**src/rtl/sha256_msg_feeder.sv**
```systemverilog
// sha256_msg_feeder: AXI-Stream to SHA-256 register-interface initiator.
// Each accepted word is presented on string_o/ctrl_signals_o with the strobe
// (ctrl[31]) held high for HOLD_CYCLES, then low for HOLD_CYCLES. After the
// last word the feeder waits for finish_repeat_i, captures the digest and
// pulses hash_valid_o for one cycle.
// Optional build macro SHA_FEEDER_BYTESWAP_EN: byte-swap tdata and bit-reverse
// tkeep for little-endian host buffers.
module sha256_msg_feeder #(
  parameter int unsigned HOLD_CYCLES    = 16,
  parameter int unsigned TIMEOUT_CYCLES = 1048576,
  parameter int unsigned CORE_W         = 3
) (
  input  logic              axi_clk_i,
  input  logic              areset_i,
  input  logic [31:0]       s_tdata,
  input  logic [3:0]        s_tkeep,
  input  logic              s_tlast,
  input  logic              s_tvalid,
  output logic              s_tready,
  input  logic [CORE_W-1:0] core_sel_i,
  input  logic [19:0]       repeat_cfg_i,
  output logic [31:0]       ctrl_signals_o,
  output logic [31:0]       string_o,
  output logic [31:0]       repeat_o,
  input  logic              finish_repeat_i,
  input  logic [255:0]      hash_i,
  output logic [255:0]      hash_o,
  output logic              hash_valid_o,
  output logic              busy_o,
  output logic              timeout_err_o
);

  localparam int unsigned HoldW = $clog2(HOLD_CYCLES + 1);
  localparam int unsigned ToW   = $clog2(TIMEOUT_CYCLES + 1);
  localparam logic [HoldW-1:0] HoldMax = HoldW'(HOLD_CYCLES - 1);
  localparam logic [ToW-1:0]   ToMax   = ToW'(TIMEOUT_CYCLES - 1);

  typedef enum logic [2:0] {StIdle, StAssert, StDeassert, StWaitHash, StDone} state_e;

  state_e           state_q;
  logic [HoldW-1:0] hold_cnt_q;
  logic [ToW-1:0]   to_cnt_q;
  logic             seen_clear_q;
  logic             strobe_q;
  logic             last_q;
  logic [3:0]       keep_q;
  logic [3:0]       core_q;
  logic [31:0]      string_q;
  logic [19:0]      repeat_q;
  logic [255:0]     hash_q;
  logic             hash_valid_q;
  logic             busy_q;
  logic             timeout_err_q;

  logic [31:0]      word_in;
  logic [3:0]       keep_in;

`ifdef SHA_FEEDER_BYTESWAP_EN
  assign word_in = {s_tdata[7:0], s_tdata[15:8], s_tdata[23:16], s_tdata[31:24]};
  assign keep_in = {s_tkeep[0], s_tkeep[1], s_tkeep[2], s_tkeep[3]};
`else
  assign word_in = s_tdata;
  assign keep_in = s_tkeep;
`endif

  // Ready only in IDLE; forced low while reset is asserted.
  assign s_tready       = (state_q == StIdle) && !areset_i;
  assign ctrl_signals_o = {strobe_q, last_q, 22'b0, core_q, keep_q};
  assign string_o       = string_q;
  assign repeat_o       = {12'b0, repeat_q};
  assign hash_o         = hash_q;
  assign hash_valid_o   = hash_valid_q;
  assign busy_o         = busy_q;
  assign timeout_err_o  = timeout_err_q;

  // Handshake FSM with all outputs registered.
  always_ff @(posedge axi_clk_i or posedge areset_i) begin
    if (areset_i) begin
      state_q       <= StIdle;
      hold_cnt_q    <= '0;
      to_cnt_q      <= '0;
      seen_clear_q  <= 1'b0;
      strobe_q      <= 1'b0;
      last_q        <= 1'b0;
      keep_q        <= '0;
      core_q        <= '0;
      string_q      <= '0;
      repeat_q      <= '0;
      hash_q        <= '0;
      hash_valid_q  <= 1'b0;
      busy_q        <= 1'b0;
      timeout_err_q <= 1'b0;
    end else begin
      hash_valid_q <= 1'b0;
      unique case (state_q)
        StIdle: begin
          if (s_tvalid) begin
            string_q   <= word_in;
            keep_q     <= keep_in;
            last_q     <= s_tlast;
            strobe_q   <= 1'b1;
            hold_cnt_q <= '0;
            state_q    <= StAssert;
            // First word of a message: latch job configuration.
            if (!busy_q) begin
              core_q        <= 4'(core_sel_i);
              repeat_q      <= repeat_cfg_i;
              busy_q        <= 1'b1;
              timeout_err_q <= 1'b0;
              seen_clear_q  <= 1'b0;
            end
          end
        end
        StAssert: begin
          if (hold_cnt_q == HoldMax) begin
            strobe_q   <= 1'b0;
            hold_cnt_q <= '0;
            state_q    <= StDeassert;
          end else begin
            hold_cnt_q <= hold_cnt_q + 1'b1;
          end
        end
        StDeassert: begin
          if (hold_cnt_q == HoldMax) begin
            hold_cnt_q <= '0;
            to_cnt_q   <= '0;
            state_q    <= last_q ? StWaitHash : StIdle;
          end else begin
            hold_cnt_q <= hold_cnt_q + 1'b1;
          end
        end
        StWaitHash: begin
          // A finish flag counts only after it has been seen low in this job.
          if (!finish_repeat_i) seen_clear_q <= 1'b1;
          if (seen_clear_q && finish_repeat_i) begin
            hash_q       <= hash_i;
            hash_valid_q <= 1'b1;
            state_q      <= StDone;
          end else if (to_cnt_q == ToMax) begin
            timeout_err_q <= 1'b1;
            busy_q        <= 1'b0;
            state_q       <= StIdle;
          end else begin
            to_cnt_q <= to_cnt_q + 1'b1;
          end
        end
        StDone: begin
          busy_q  <= 1'b0;
          state_q <= StIdle;
        end
        default: state_q <= StIdle;
      endcase
    end
  end

endmodule

```
**config.mk**
```make
export PLATFORM = ihp-sg13g2
export DESIGN_NAME = sha256_msg_feeder
export DESIGN_NICKNAME = d
export VERILOG_FILES = /design/src/rtl/sha256_msg_feeder.sv
export SDC_FILE = /design/constraint.sdc
export NUM_CORES = 1
export LEC_CHECK = 0
export BUFFER_PORTS_ARGS = -buffer_cell sg13g2_buf_1
export CORE_ASPECT_RATIO = 1.5
export CORE_MARGIN = 20
export CORE_UTILIZATION = 49
export CTS_BUF_LIST = sg13g2_buf_16
export DETAILED_ROUTE_END_ITERATION = 6
export PLACE_DENSITY = 0.83
export RECOVER_POWER = 25
export SYNTH_ARGS = -nofsm -noshare
export SYNTH_HDL_FRONTEND = slang
export SYNTH_SLANG_ARGS = --single-unit
```
**constraint.sdc**
```tcl
create_clock -name axi_clk_i -period 7.6 [get_ports axi_clk_i]
set_input_delay 0.76 -clock axi_clk_i [delete_from_list [all_inputs] [get_ports axi_clk_i]]
set_output_delay 0.76 -clock axi_clk_i [all_outputs]
set_load 0.05 [all_outputs]
```
**ihp-sg13g2_excerpts/config.mk**
```make
# Some lines of ihp-sg13g2/config.mk
# A value set with ?= is a default, which the design's own settings replace.
export DONT_USE_CELLS += \
sg13g2_lgcp_1 \
sg13g2_sighold \
sg13g2_slgcp_1 \
sg13g2_dfrbp_2
export CORE_MARGIN ?= 17.5
export PLACE_DENSITY ?= 0.65
export MIN_ROUTING_LAYER    ?= Metal2
export MAX_ROUTING_LAYER    ?= Metal5
```
**ihp-sg13g2_excerpts/tech.lef**
```lef
# Some lines of ihp-sg13g2/lef/sg13g2_tech.lef
LAYER Metal2
  TYPE ROUTING ;
  DIRECTION VERTICAL ;
  PITCH 0.48 ;
  WIDTH 0.20 ;
END Metal2
LAYER Metal3
  TYPE ROUTING ;
  DIRECTION HORIZONTAL ;
  PITCH 0.42 ;
  WIDTH 0.20 ;
END Metal3
LAYER Metal4
  TYPE ROUTING ;
  DIRECTION VERTICAL ;
  PITCH 0.48 ;
  WIDTH 0.20 ;
END Metal4
LAYER Metal5
  TYPE ROUTING ;
  DIRECTION HORIZONTAL ;
  PITCH 0.42 ;
  WIDTH 0.20 ;
END Metal5
# Some lines of ihp-sg13g2/lef/sg13g2_stdcell.lef
SITE CoreSite
  CLASS CORE ;
  SIZE 0.48 BY 3.78 ;
END CoreSite
```
**ihp-sg13g2_excerpts/setRC.tcl**
```tcl
# Some lines of ihp-sg13g2/setRC.tcl
# Resistance in kohm and capacitance in pF, per um of wire. Final timing uses extracted values instead.
set_layer_rc -layer Metal2 -resistance 2.53519E-03 -capacitance 1.69121E-04
set_layer_rc -layer Metal3 -resistance 1.54329E-03 -capacitance 1.82832E-04
set_layer_rc -layer Metal4 -resistance 6.31424E-04 -capacitance 1.66454E-04
set_layer_rc -layer Metal5 -resistance 6.84051E-04 -capacitance 8.57431E-05
set_wire_rc -signal -resistance 2.07259E-03 -capacitance 1.73072E-04
set_wire_rc -clock -resistance 2.48603E-03 -capacitance 1.44812E-04
```
**ihp-sg13g2_excerpts/cells.lib**
```liberty
/* Excerpt of the cell library that the flow read, with its values unchanged. Cells: for some kinds
   of gate, the type with the most instances after synthesis (run 1). It also covers part of the
   worst setup path after layout (run 1). Some of that path's arcs have their delay table, in full.
   Of an arc's conditions, only those that set its delay on the path are kept. The other tables are
   samples, cut to their first index points. Everything else is left out. */
/* ihp-sg13g2/lib/sg13g2_stdcell_typ_1p20V_25C.lib */
library (sg13g2_stdcell_typ_1p20V_25C) {
  delay_model : table_lookup;
  capacitive_load_unit (1,pf);
  leakage_power_unit : "1pW";
  time_unit : "1ns";
  voltage_unit : "1V";
  nom_temperature : 25;
  nom_voltage : 1.2;
  operating_conditions (sg13g2_stdcell_typ_1p20V_25C) {
    process : 1;
    temperature : 25;
    voltage : 1.2;
  }
  power_lut_template (POWER_7x7ds1) {
    variable_1 : input_transition_time;
    variable_2 : total_output_net_capacitance;
  }
  lu_table_template (TIMING_DELAY_7x7ds1) {
    variable_1 : input_net_transition;
    variable_2 : total_output_net_capacitance;
  }
  power_lut_template (passive_POWER_7x1ds1) {
    variable_1 : input_transition_time;
  }
  cell (sg13g2_buf_1) {
    area : 7.2576;
    cell_leakage_power : 110.317;
    pin (X) {
      direction : "output";
      function : "A";
      max_capacitance : 0.3;
      timing () {
        related_pin : "A";
        timing_sense : positive_unate;
        timing_type : combinational;
        cell_rise (TIMING_DELAY_7x7ds1) {
          index_1 ("0.0186, 0.0966, 0.174, 0.3294, 0.6408, 1.263, 2.5074");
          index_2 ("0.001, 0.0234, 0.039, 0.0648, 0.108, 0.18, 0.3");
          values ( \
            "0.0497009, 0.115315, 0.158891, 0.230819, 0.350969, 0.551218, 0.884669", \
            "0.0829743, 0.149228, 0.192875, 0.26469, 0.385024, 0.585176, 0.91895", \
            "0.103788, 0.170779, 0.214343, 0.286279, 0.406452, 0.606907, 0.940268", \
            "0.132908, 0.202704, 0.246186, 0.317797, 0.437829, 0.63809, 0.971759", \
            "0.172056, 0.249008, 0.292117, 0.363637, 0.483223, 0.683356, 1.01661", \
            "0.224761, 0.315172, 0.358203, 0.429152, 0.5489, 0.747993, 1.08054", \
            "0.295565, 0.406667, 0.45348, 0.525325, 0.64542, 0.845755, 1.1786" \
          );
        }
      }
    }
    pin (A) {
      direction : "input";
      capacitance : 0.00226339;
    }
  }
  cell (sg13g2_dfrbpq_1) {
    area : 48.9888;
    cell_leakage_power : 510.516;
    pin (Q) {
      direction : "output";
      function : "IQ";
      max_capacitance : 0.3;
    }
    pin (CLK) {
      direction : "input";
      capacitance : 0.00276968;
      internal_power () {
        rise_power (passive_POWER_7x1ds1) {
          index_1 ("0.0186, 0.0966");
          values ( \
            "0.0110468, 0.0106605" \
          );
        }
      }
    }
    pin (D) {
      direction : "input";
      capacitance : 0.00141962;
    }
    pin (RESET_B) {
      direction : "input";
      capacitance : 0.00508666;
    }
    ff (IQ,IQN) {
      clear : "RESET_B'";
      clocked_on : "CLK";
      next_state : "D";
    }
  }
  cell (sg13g2_mux2_1) {
    area : 18.144;
    cell_leakage_power : 246.339;
    pin (X) {
      direction : "output";
      function : "(!S*A0)+(S*A1)";
      max_capacitance : 0.3;
      timing () {
        related_pin : "S";
        timing_sense : negative_unate;
        timing_type : combinational;
        when : "(A0 * !A1)";
        cell_fall (TIMING_DELAY_7x7ds1) {
          index_1 ("0.0186, 0.0966, 0.174, 0.3294, 0.6408, 1.263, 2.5074");
          index_2 ("0.001, 0.0234, 0.039, 0.0648, 0.108, 0.18, 0.3");
          values ( \
            "0.138607, 0.204684, 0.240811, 0.299048, 0.395457, 0.555442, 0.821987", \
            "0.171992, 0.237997, 0.274246, 0.332492, 0.428918, 0.58914, 0.855724", \
            "0.193266, 0.259153, 0.295551, 0.353757, 0.450214, 0.610351, 0.876965", \
            "0.223782, 0.289763, 0.326061, 0.384371, 0.480781, 0.640974, 0.90745", \
            "0.268417, 0.334422, 0.370815, 0.429111, 0.525507, 0.685743, 0.952196", \
            "0.330238, 0.396961, 0.433315, 0.491585, 0.588106, 0.748273, 1.01484", \
            "0.412935, 0.481315, 0.517845, 0.576458, 0.672935, 0.833431, 1.0999" \
          );
        }
      }
      internal_power () {
        related_pin : "S";
        rise_power (POWER_7x7ds1) {
          index_1 ("0.0186, 0.0966, 0.174");
          index_2 ("0.001, 0.0234");
          values ( \
            "0.00907677, 0.00945737", \
            "0.00898543, 0.00934673", \
            "0.00895423, 0.00924473" \
          );
        }
      }
    }
    pin (A0) {
      direction : "input";
      capacitance : 0.00278055;
    }
    pin (A1) {
      direction : "input";
      capacitance : 0.00288461;
    }
    pin (S) {
      direction : "input";
      capacitance : 0.00505031;
    }
  }
  cell (sg13g2_nor2_1) {
    area : 7.2576;
    pin (Y) {
      direction : "output";
      function : "!(A+B)";
      max_capacitance : 0.3;
      timing () {
        related_pin : "B";
        timing_sense : negative_unate;
        timing_type : combinational;
        cell_rise (TIMING_DELAY_7x7ds1) {
          index_1 ("0.0186, 0.0966, 0.174, 0.3294, 0.6408, 1.263, 2.5074");
          index_2 ("0.001, 0.0234, 0.039, 0.0648, 0.108, 0.18, 0.3");
          values ( \
            "0.0354437, 0.167884, 0.257977, 0.406183, 0.654438, 1.06774, 1.75696", \
            "0.0583183, 0.203188, 0.293381, 0.442158, 0.690831, 1.10461, 1.79402", \
            "0.0706742, 0.236449, 0.327929, 0.476635, 0.725244, 1.14, 1.82824", \
            "0.0875366, 0.294866, 0.395804, 0.54924, 0.798443, 1.21217, 1.90141", \
            "0.110238, 0.382659, 0.507416, 0.682432, 0.944948, 1.36212, 2.05097", \
            "0.139966, 0.503209, 0.664244, 0.885028, 1.19355, 1.64636, 2.34522", \
            "0.178398, 0.659607, 0.878351, 1.16965, 1.5666, 2.11326, 2.89652" \
          );
        }
      }
    }
    pin (A) {
      direction : "input";
      capacitance : 0.00304068;
    }
    pin (B) {
      direction : "input";
      capacitance : 0.00291906;
    }
  }
}
```
The excerpt's cells in the synthesized netlist (run 1) --
Instances and area:
- dfrbpq_1 | count 350, area of all instances 17146.1 sq um
- mux2_1 | count 320, area of all instances 5806.1 sq um
- buf_1 | count 45, area of all instances 326.6 sq um
- nor2_1 | count 17, area of all instances 123.4 sq um
- types not in the excerpt (31) | count 225, area of all instances 2501.6 sq um
- total | count 957, area of all instances 25903.8 sq um

Slew, load and delay along the final worst setup path (run 1) --
Extracted parasitics: loads include the wires, and delays are computed at the effective capacitance, not at the whole load.
Start of the path: path kind input to register, arrival at the input port 0.7600 ns
Arc by arc:
- buf_1 | arc A to X, edge in and out rise to rise, input wire delay 0.0001 ns, input slew 0.0002 ns, fanout 2, load capacitance 0.0112 pF, arc delay 0.0716 ns
- nand2_1 | arc A to Y, edge in and out rise to fall, input wire delay 0.0001 ns, input slew 0.0534 ns, fanout 4, load capacitance 0.0166 pF, arc delay 0.1114 ns
- nor2_1 | arc B to Y, edge in and out fall to rise, input wire delay 0.0002 ns, input slew 0.1072 ns, fanout 5, load capacitance 0.0481 pF, arc delay 0.3497 ns
- buf_1 | arc A to X, edge in and out rise to rise, input wire delay 0.0017 ns, input slew 0.4062 ns, fanout 8, load capacitance 0.0442 pF, arc delay 0.2715 ns
- buf_1 | arc A to X, edge in and out rise to rise, input wire delay 0.0003 ns, input slew 0.1861 ns, fanout 6, load capacitance 0.0330 pF, arc delay 0.1998 ns
- buf_1 | arc A to X, edge in and out rise to rise, input wire delay 0.0007 ns, input slew 0.1410 ns, fanout 7, load capacitance 0.0434 pF, arc delay 0.2170 ns
- buf_1 | arc A to X, edge in and out rise to rise, input wire delay 0.0006 ns, input slew 0.1822 ns, fanout 6, load capacitance 0.0374 pF, arc delay 0.2113 ns
- buf_1 | arc A to X, edge in and out rise to rise, input wire delay 0.0002 ns, input slew 0.1583 ns, fanout 5, load capacitance 0.0360 pF, arc delay 0.2012 ns
- buf_1 | arc A to X, edge in and out rise to rise, input wire delay 0.0007 ns, input slew 0.1526 ns, fanout 8, load capacitance 0.0516 pF, arc delay 0.2430 ns
- mux2_1 | arc S to X, edge in and out rise to fall, input wire delay 0.0008 ns, input slew 0.2147 ns, fanout 1, load capacitance 0.0083 pF, arc delay 0.2228 ns
At the end point: data arrival time 2.8650 ns, data required time 7.7494 ns, slack 4.8844 ns

==> key figures, run 1 <==
Run status
  • Status: completed

Timing
  • Tcrit/Tclk final: 35.73%
  • RSZ-0062 raised after global routing: false
  • Setup TNS: 0 ns
  • Slew Limit Fails: 0
  • Slew @ Worst Pin: roughly 0.45 ns
  • Clk_skew: between 0.004 and 0.005 ns
  • Worst slew margin: 82.21%
  • Final setup fails: 0
  • Final Hold Vio Count: 0
  • Max Clock Freq: 0.3682 GHz
  • Final min period: 2.716 ns
  • Max-fanout violation count: 0

Place
  • Port bufs: 640
  • Dpl hpwl: 55130 um
  • Final GP Congestion: 0.6559

Yosys
  • Register bit total from synthesis: 350
  • Main flop type after synthesis: dfrbpq_1
  • Warning count from the yosys run: 1
  • Area contributors post-synth: dfrbpq_1, mux2_1, buf_4, buf_1, o21ai_1
  • Synth area leader: dfrbpq_1
  • Register area share after synthesis: between 60% and 70%
  • Cell Area, Synth: between 0.02 and 0.03 mm2
  • Share of the synthesized area in the top cell type: 66.19%
  • Synthesized netlist cell count: 957
  • Syn avg cell area: 27.07 um2
  • Distinct cells, synth: 35

Drt
  • WL Metal3: 32340 um
  • Metal4 wire length: approximately 1400 um
  • Routed wire per std cell: 39.65 um
  • Iteration-0 DRC Markers: ~590
  • DRT Pass-1 Iters: 5
  • ANT nets after route: 0
  • Via Count: 10303
  • # DRC: 0
  • Vias/cell: 6.036
  • Routed WL: 67690 um
  • Wl on Metal2: 33930 um

Layout
  • Multi-input logic area: between 0.007 and 0.008 mm2
  • Synthesis-to-layout area growth: 27.58%
  • Share of layout cells above drive strength 1: around 4%
  • Final #Nets: between 2000 and 2500
  • Layout Utilization: 63.98%
  • Commonest cells after routing, fill and taps aside: buf_1, dfrbpq_1, mux2_1, buf_16, tielo
  • Storage cell area: approximately 0.017 mm2
  • Commonest non-fill, non-tap cell in the layout: buf_1
  • Diode count: 0
  • Fillers: 2268

Power and ir drop
  • Total power: approximately 8 mW
  • P_int: 5.374 mW
  • Flop pwr share: 49.0%
  • Net Sw Frac: 33.04%
  • Pwr per Cell Area: 242.9 mW/mm2
  • Clock Power Share: 20.2%
  • LEAKAGE: 1426 nW
  • Comb pwr share: 30.8%
  • Psw: about 2.7 mW
  • Max VDD drop: 0.003608 V

Clocking
  • Clock Latency Late Sink: ~0.27 ns
  • H-tree levels: 3
  • TritonCTS clock tree: built
  • Clock net sink count: 350
  • Post-cts sizing count: 0
  • Worst-path clk slew: approximately 0.03 ns
  • CTS hold repair buffers: 0
  • Number of CTS-inserted buffers: 53
  • Clk root buf: buf_16
  • Setup Fix Bufs, Post-CTS: 0
  • CTS Buffer Depth: 3

Worst hold path
  • Hold WC Path Type: reg2reg

Die
  • Die width: 227.7 um
  • Tap cells: 0
  • FP Rows: 73
  • CORE AREA: slightly above 0.05 mm2
  • I/O pins: 676
  • Initial Util: roughly 50%
  • Die footprint: 0.07324 mm2
  • Die height: 321.6 um

Setup path
  • Worst Path Arrival: around 2.9 ns
  • Data required time of the worst path: between 7 and 8 ns
  • Crit-path max FO: 8
  • WS Path Type: in2reg
  • CP endpoint kind: register
  • CP Launch Type: input pin

Global routing
  • Initial antenna violation count: 0
  • Total grt overflow: 0
  • Global Route Usage Sum: between 10% and 20%
  • Vias in the first global route: 10899
  • Largest net degree at the start of global routing: 9
  • Global-route wire length before repair: 94770 um

Job
  • Max Cap Viol: 0
-- synthesized netlist by cell type, types with 4 or more instances --
| cell | instances |
|---|---|
| nand3_1 | 19 |
| nand3b_1 | 5 |
| nor3_1 | 5 |
| buf_2 | 13 |
| buf_1 | 45 |
| a221oi_1 | 7 |
| buf_8 | 8 |
| dfrbpq_1 | 350 |
| buf_4 | 32 |
| nand2_1 | 15 |
| nor2b_1 | 5 |
| a22oi_1 | 11 |
| nor2_1 | 17 |
| nor2_2 | 4 |
| a21oi_1 | 7 |
| mux2_1 | 320 |
| o21ai_1 | 27 |
| nand4_1 | 13 |
| nand2b_1 | 4 |
| inv_1 | 24 |
-- kinds of logic after synthesis --
group           synth area share [%]
buf+inv                        5.092
simple gates                   3.915
compound gates                 2.359
mux                            22.41
flops                          66.19
other cells                  0.02802
-- flip-flops by register name, summed over array words and instances, names as in the netlist, 3 cells and up --
name	count
state_q	3
string_o	32
keep_q	4
hold_cnt_q	5
core_q	3
hash_o	256
to_cnt_q	21
repeat_q	20
-- through the flow --
step / worst slack, ns / cells / instance area, um2 / hold WS, ns
2_1_floorplan: 0.7383 / 991 / 26150 / 0.2568
3_3_place_gp: 4.719 / 1649 / 30460 / 0.2656
3_5_place_dp: 4.604 / 1649 / 30460 / 0.2685
4_1_cts: 4.911 / 1707 / 33060 / 0.2756
5_1_grt: 4.716 / 1707 / 33050 / 0.2890
6_report: 4.884 / 1707 / 33050 / 0.2742
-- worst paths after layout --
kind | start | to | slack [ns] | cells after the start
setup reg to reg | state_q[2] | hash_o[112] | 5.05 | 9
hold reg to reg | to_cnt_q[20] | to_cnt_q[20] | 0.27 | 1
setup / recovery | finish_repeat_i | hash_o[112] | 4.88 | 10
min in group asynchronous | areset_i | state_q[1] | 0.78 | 2
max in group asynchronous | areset_i | hash_o[173] | 5.13 | 10
hold / removal | to_cnt_q[20] | to_cnt_q[20] | 0.27 | 1
-- layout make-up --
cell class                      count  share of cell area (%)
Tie cell                           35                  0.7686
Sequential cell                   350                   51.88
Clock buffer                       57                   7.823
Multi-Input combinational cell    482                   22.46
Inverter                           24                  0.3953
Clock inverter                      1                 0.02196
Timing Repair Buffer              758                   16.65
-- worst max-delay path: stages --
cell and delay [ns]:
buf_1 0.07, nand2_1 0.11, nor2_1 0.35, buf_1 0.27, buf_1 0.20, buf_1 0.22
buf_1 0.21, buf_1 0.20, buf_1 0.24, mux2_1 0.22
-- layer usage --
layer   vias up  GRT usage, %  part of all wire (%)
Metal1     5098             -                     -
Metal2     4987         28.59                    50
Metal3      218         19.22                    48
Metal4        0        0.1552                   2.1
Metal5        -             0                     0
-- power groups by stage --
stage	Clock (mW)	Combinational [mW]	Sequential [mW]
2_1_floorplan	0	0.564	5.17
3_3_place_gp	0	2.42	3.92
3_5_place_dp	0	2.46	3.93
4_1_cts	1.63	2.48	3.93
5_1_grt	1.69	2.57	3.99
6_report	1.62	2.47	3.93
Power figures use the tool's default switching activity.
==> inputs of run 2 (changes only) <==
clock period = 2.6 ns   (was 7.6 ns; I/O delays follow)
==> key figures, run 2 (synthesized netlist as in run 1, its figures left out) <==
Setup path
  • CP Launch Type: register
  • CP endpoint kind: register
  • Crit path cell chain: nand3b_1, nor2_1, buf_8, buf_1, buf_1, buf_1, mux2_1
  • WS Path Type: reg2reg
  • Crit-path most repeated cell: buf_1
  • Worst path bufs/invs: 4 (-3)
  • Slowest stage delay, CP: 0.26 ns (-0.09 ns)
  • CP top delay family: buffers and inverters
  • Data required time of the worst path: 2.75 ns (-5.00 ns)
  • Critical path's slowest cell: buf_1
  • Crit-path max FO: 8 (unchanged)
  • Worst R2R Setup Slack: 0.77 ns (-4.28 ns)
  • Worst Path Arrival: 1.98 ns (-0.89 ns)

Layout
  • Diode count: 0 (unchanged)
  • Max reg flops: 256 (unchanged)
  • Final #Nets: 2032 (+0.40%)
  • Commonest cells after routing, fill and taps aside: buf_1, dfrbpq_1, mux2_1, buf_16, tielo
  • Commonest non-fill, non-tap cell in the layout: buf_1
  • Synthesis-to-layout area growth: 27.94%
  • Share of layout cells above drive strength 1: 4.490% (+0.51 points)

Clocking
  • CTS Buffer Depth: 3 (unchanged)
  • Setup Fix Bufs, Post-CTS: 0 (unchanged)
  • CTS hold repair buffers: 0 (unchanged)
  • TritonCTS clock tree: built
  • Clock net sink count: 350 (unchanged)
  • H-tree levels: 3 (unchanged)
  • Clock Latency Late Sink: 0.27 ns (about the same)
  • Post-cts sizing count: 0 (unchanged)
  • Number of CTS-inserted buffers: 53 (unchanged)
  • Worst-path clk slew: 0.02 ns (about the same)
  • Clk root buf: buf_16

Drt
  • DRT Pass-1 Iters: 4 (-1)
  • Vias/cell: 6.012 (-0.40%)
  • ANT nets after route: 0 (unchanged)
  • Routed wire per std cell: 39.11 um (-1.4%)
  • Iteration-0 DRC Markers: 627 (+5.9%)
  • Routed WL: 67070 um (-0.91%)
  • # DRC: 0 (unchanged)
  • Wl on Metal2: 33960 um (about the same)
  • Metal4 wire length: 1836 um (+30%)
  • Via Count: 10310 (+0.068%)
  • WL Metal3: 31280 um (-3.3%)

Worst hold path
  • Hold WC Path Type: in2reg

Timing
  • Setup TNS: 0 ns (unchanged)
  • Max-fanout violation count: 0 (unchanged)
  • Final Hold Vio Count: 0 (unchanged)
  • RSZ-0062 raised after global routing: false
  • Worst slew margin: 82.24% (about the same)
  • Clk_skew: 0.008147 ns (+0.003519 ns)
  • Tcrit/Tclk final: a little over two thirds
  • Final min period: 1.833 ns
  • Final setup fails: 0 (unchanged)
  • Slew @ Worst Pin: 0.4454 ns (-0.0005193 ns)
  • Max Clock Freq: 0.5455 GHz
  • Slew Limit Fails: 0 (unchanged)

Job
  • Max Cap Viol: 0 (unchanged)

Global routing
  • Largest net degree at the start of global routing: 9 (unchanged)
  • Vias in the first global route: 10860 (-0.36%)
  • Global Route Usage Sum: 11.64% (-0.11 points)
  • Total grt overflow: 0 (unchanged)
  • Initial antenna violation count: 0 (unchanged)
  • Global-route wire length before repair: 94080 um (-0.72%)

Die
  • Tap cells: 0 (unchanged)
  • FP Rows: 73 (unchanged)
  • Die height: 321.6 um (unchanged)
  • Die width: 227.7 um (unchanged)
  • Die footprint: 0.07324 mm2 (unchanged)
  • I/O pins: 676 (unchanged)
  • Initial Util: 50.15% (unchanged)
  • CORE AREA: 0.05166 mm2 (unchanged)

Place
  • Final GP Congestion: 0.6841 (+4.3%)
  • Dpl hpwl: 55330 um (+0.36%)
  • Port bufs: 640 (unchanged)

Power and ir drop
  • Max VDD drop: 0.009365 V (+160%)
  • Pwr per Cell Area: 706.5 mW/mm2 (+190%)
  • LEAKAGE: 1437 nW (+0.71%)
  • Total power: 23.42 mW (+190%)

Run status
  • Status: completed
## run 2: final cells by class
cell class	instances	area, um2
sequential	350	17150
fill	2226	18510
inverter	24	130.6
tie	35	254.0
clock buffer	57	2586
multi-input combinational	482	7432
timing repair buffer	766	5587
clock inverter	1	7.258
## run 2: metal layers
layer	global-route usage (%)	up-vias	share of wire [%]
Metal3	18.75	216	47
Metal2	28.24	4985	51
Metal4	0.6030	0	2.7
Metal5	0	-	0
Metal1	-	5109	-
## run 2: final timing paths
path,startpoint,to,depth (start not counted)
min,hash_i[188],hash_o[188],2
max,state_q[1],hash_o[125],7
max reg2reg,state_q[1],hash_o[125],7
min in group asynchronous,areset_i,string_o[24],3
min reg2reg,to_cnt_q[20],to_cnt_q[20],1
max in group asynchronous,areset_i,hash_o[252],6
## run 2: power breakdown
part | switching (mW) | internal (mW) | total, mW
Combinational | 5.30 | 1.93 | 7.23
Clock | 1.56 | 3.19 | 4.74
Sequential | 0.852 | 10.6 | 11.4
Total | 7.70 | 15.7 | 23.4
## run 2: through the flow
step           utilization, %  instance area, um2  instances  setup WS [ns]  hold slack, ns
6_report                64.16               33140       1715         0.7669          0.1748
5_1_grt                 64.16               33140       1715         0.6272          0.1198
4_1_cts                 64.18               33150       1715         0.8013          0.1353
3_5_place_dp            59.16               30560       1657         0.7993          0.2720
2_1_floorplan               -               26160        991         0.6142          0.2568
3_3_place_gp            59.16               30560       1657         0.8627          0.2659
==> inputs of run 3 (changes only) <==
clock period = 1.92 ns   (was 2.6 ns; I/O delays follow)
==> key figures, run 3 (synthesized netlist as in run 1, its figures left out) <==
Clocking
  • CTS hold repair buffers: 0 (unchanged)
  • Clock net sink count: 350 (unchanged)
  • Worst-path clk slew: 0.02 ns (about the same)
  • Post-cts sizing count: 0 (unchanged)
  • Number of CTS-inserted buffers: 53 (unchanged)
  • Clock Latency Late Sink: 0.27 ns (about the same)
  • Clk root buf: buf_16
  • Setup Fix Bufs, Post-CTS: 0 (unchanged)
  • CTS Buffer Depth: 3 (unchanged)
  • TritonCTS clock tree: built
  • H-tree levels: 3 (unchanged)

Timing
  • Tcrit/Tclk final: 80.81% (+10 points)
  • RSZ-0062 raised after global routing: false
  • Max-fanout violation count: 0 (unchanged)
  • Slew @ Worst Pin: 0.3350 ns (-0.1105 ns)
  • Final Hold Vio Count: 0 (unchanged)
  • Clk_skew: 0.005214 ns (-0.002933 ns)
  • Max Clock Freq: 0.6445 GHz (+18%)
  • Worst hold slack: 0.1097 ns (-0.06504 ns)
  • Slew Limit Fails: 0 (unchanged)
  • Final min period: 1.552 ns (-0.2815 ns)
  • Final setup fails: 0 (unchanged)
  • Worst slew margin: 86.64% (+4.4 points)
  • Setup TNS: 0 ns (unchanged)

Drt
  • Routed WL: 68900 um (+2.7%)
  • Routed wire per std cell: 39.69 um (+1.5%)
  • ANT nets after route: 0 (unchanged)
  • Via Count: 10484 (+1.7%)
  • # DRC: 0 (unchanged)
  • Iteration-0 DRC Markers: 589 (-6.1%)
  • DRT Pass-1 Iters: 5 (+1)
  • Vias/cell: 6.039 (+0.46%)

Setup path
  • Critical path's slowest cell: buf_1
  • Crit-path most repeated cell: buf_1
  • Slowest stage delay, CP: 0.25 ns (about the same)
  • Crit path cell chain: buf_1, nor2_1, nand2b_1, buf_1, buf_1, buf_1, mux2_1
  • Worst Path Arrival: 1.70 ns (-0.28 ns)
  • Data required time of the worst path: 2.07 ns (-0.68 ns)
  • WS Path Type: reg2reg
  • CP Launch Type: register
  • Worst path bufs/invs: 4 (unchanged)
  • Crit-path max FO: 8 (unchanged)
  • CP endpoint kind: register
  • CP top delay family: buffers and inverters

Worst hold path
  • Hold WC Path Type: in2reg

Layout
  • Commonest non-fill, non-tap cell in the layout: buf_1
  • Commonest cells after routing, fill and taps aside: buf_1, dfrbpq_1, mux2_1, buf_16, tielo
  • Final #Nets: 2053 (+1.0%)
  • Synthesis-to-layout area growth: 28.61%
  • Share of layout cells above drive strength 1: 4.608% (+0.12 points)
  • Max reg flops: 256 (unchanged)
  • Diode count: 0 (unchanged)

Global routing
  • Total grt overflow: 0 (unchanged)
  • Vias in the first global route: 11084 (+2.1%)
  • Initial antenna violation count: 0 (unchanged)
  • Global-route wire length before repair: 96430 um (+2.5%)
  • Global Route Usage Sum: 11.96% (+0.32 points)
  • Largest net degree at the start of global routing: 9 (unchanged)

Die
  • CORE AREA: 0.05166 mm2 (unchanged)
  • Tap cells: 0 (unchanged)
  • Die width: 227.7 um (unchanged)
  • Die height: 321.6 um (unchanged)
  • I/O pins: 676 (unchanged)
  • FP Rows: 73 (unchanged)
  • Initial Util: 50.15% (unchanged)
  • Die footprint: 0.07324 mm2 (unchanged)

Power and ir drop
  • Pwr per Cell Area: 954.8 mW/mm2 (+35%)
  • LEAKAGE: 1420 nW (-1.2%)
  • Net Sw Frac: 33.09% (+0.19 points)
  • Flop pwr share: 48.9% (about the same)
  • Max VDD drop: 0.01171 V (+25%)
  • Comb pwr share: 30.8% (about the same)
  • Psw: 10.53 mW (+37%)
  • Clock Power Share: 20.2% (about the same)
  • P_int: 21.28 mW (+35%)

Job
  • Max Cap Viol: 0 (unchanged)

Run status
  • Status: completed

Place
  • Dpl hpwl: 56460 um (+2.0%)
  • Final GP Congestion: 0.6817 (-0.35%)
  • Port bufs: 640 (unchanged)
==> run 3: cell types whose count changed in the layout (fill, tap and decap cells not counted) <==
cell,delta
buf_1,+18
buf_4,+3
==> run 3: worst reg2reg max path, stage delays in order, from the launching register on <==
cell      delay [ns]
dfrbpq_1        0.23
buf_1           0.14
nor2_1          0.07
nand2b_1        0.11
buf_1           0.21
buf_1           0.21
buf_1           0.25
mux2_1          0.22
==> run 3: final timing paths <==
| kind | start | endpoint | slack (ns) | cells after the start |
|---|---|---|---|---|
| worst max register to register | state_q[0] | string_o[11] | 0.37 | 7 |
| max in group asynchronous | areset_i | hash_o[76] | 0.60 | 6 |
| min in group asynchronous | areset_i | string_o[10] | 0.33 | 2 |
| worst max-delay path | state_q[0] | string_o[11] | 0.37 | 7 |
| worst min register to register | to_cnt_q[20] | to_cnt_q[20] | 0.27 | 1 |
| worst min-delay path | hash_i[189] | hash_o[189] | 0.11 | 2 |
==> run 3: final cells by class <==
class                      count  area, um2
fill                        2243      18340
tie                           35      254.0
clock buffer                  57       2586
timing repair buffer         787       5761
multi-input combinational    482       7432
inverter                      24      130.6
sequential                   350      17150
clock inverter                 1      7.258
==> run 3: per-layer routing <==
layer	GRT usage, %	up-vias	wire (um)
Metal5	0	-	11
Metal2	29.72	5052	35130
Metal1	-	5173	-
Metal4	0.3463	2	2226
Metal3	18.94	257	31540
==> run 3: through the flow <==
stage	instance area, um2	power, mW	util [%]	setup slack, ns	std cells
floorplan	26160	22.51	-	0.002162	991
global placement	30750	25.13	59.53	0.3970	1678
detailed placement	30750	25.34	59.53	0.3473	1678
CTS	33350	31.86	64.55	0.3414	1736
global route	33320	32.69	64.50	0.2254	1736
finish	33320	31.81	64.50	0.3684	1736
==> run 3: power groups by stage <==
stage | Clock (mW) | Combinational, mW | Sequential [mW]
finish | 6.43 | 9.81 | 15.6
global route | 6.67 | 10.2 | 15.8
CTS | 6.44 | 9.86 | 15.6
detailed placement | 0 | 9.79 | 15.5
global placement | 0 | 9.67 | 15.5
floorplan | 0 | 2.23 | 20.3
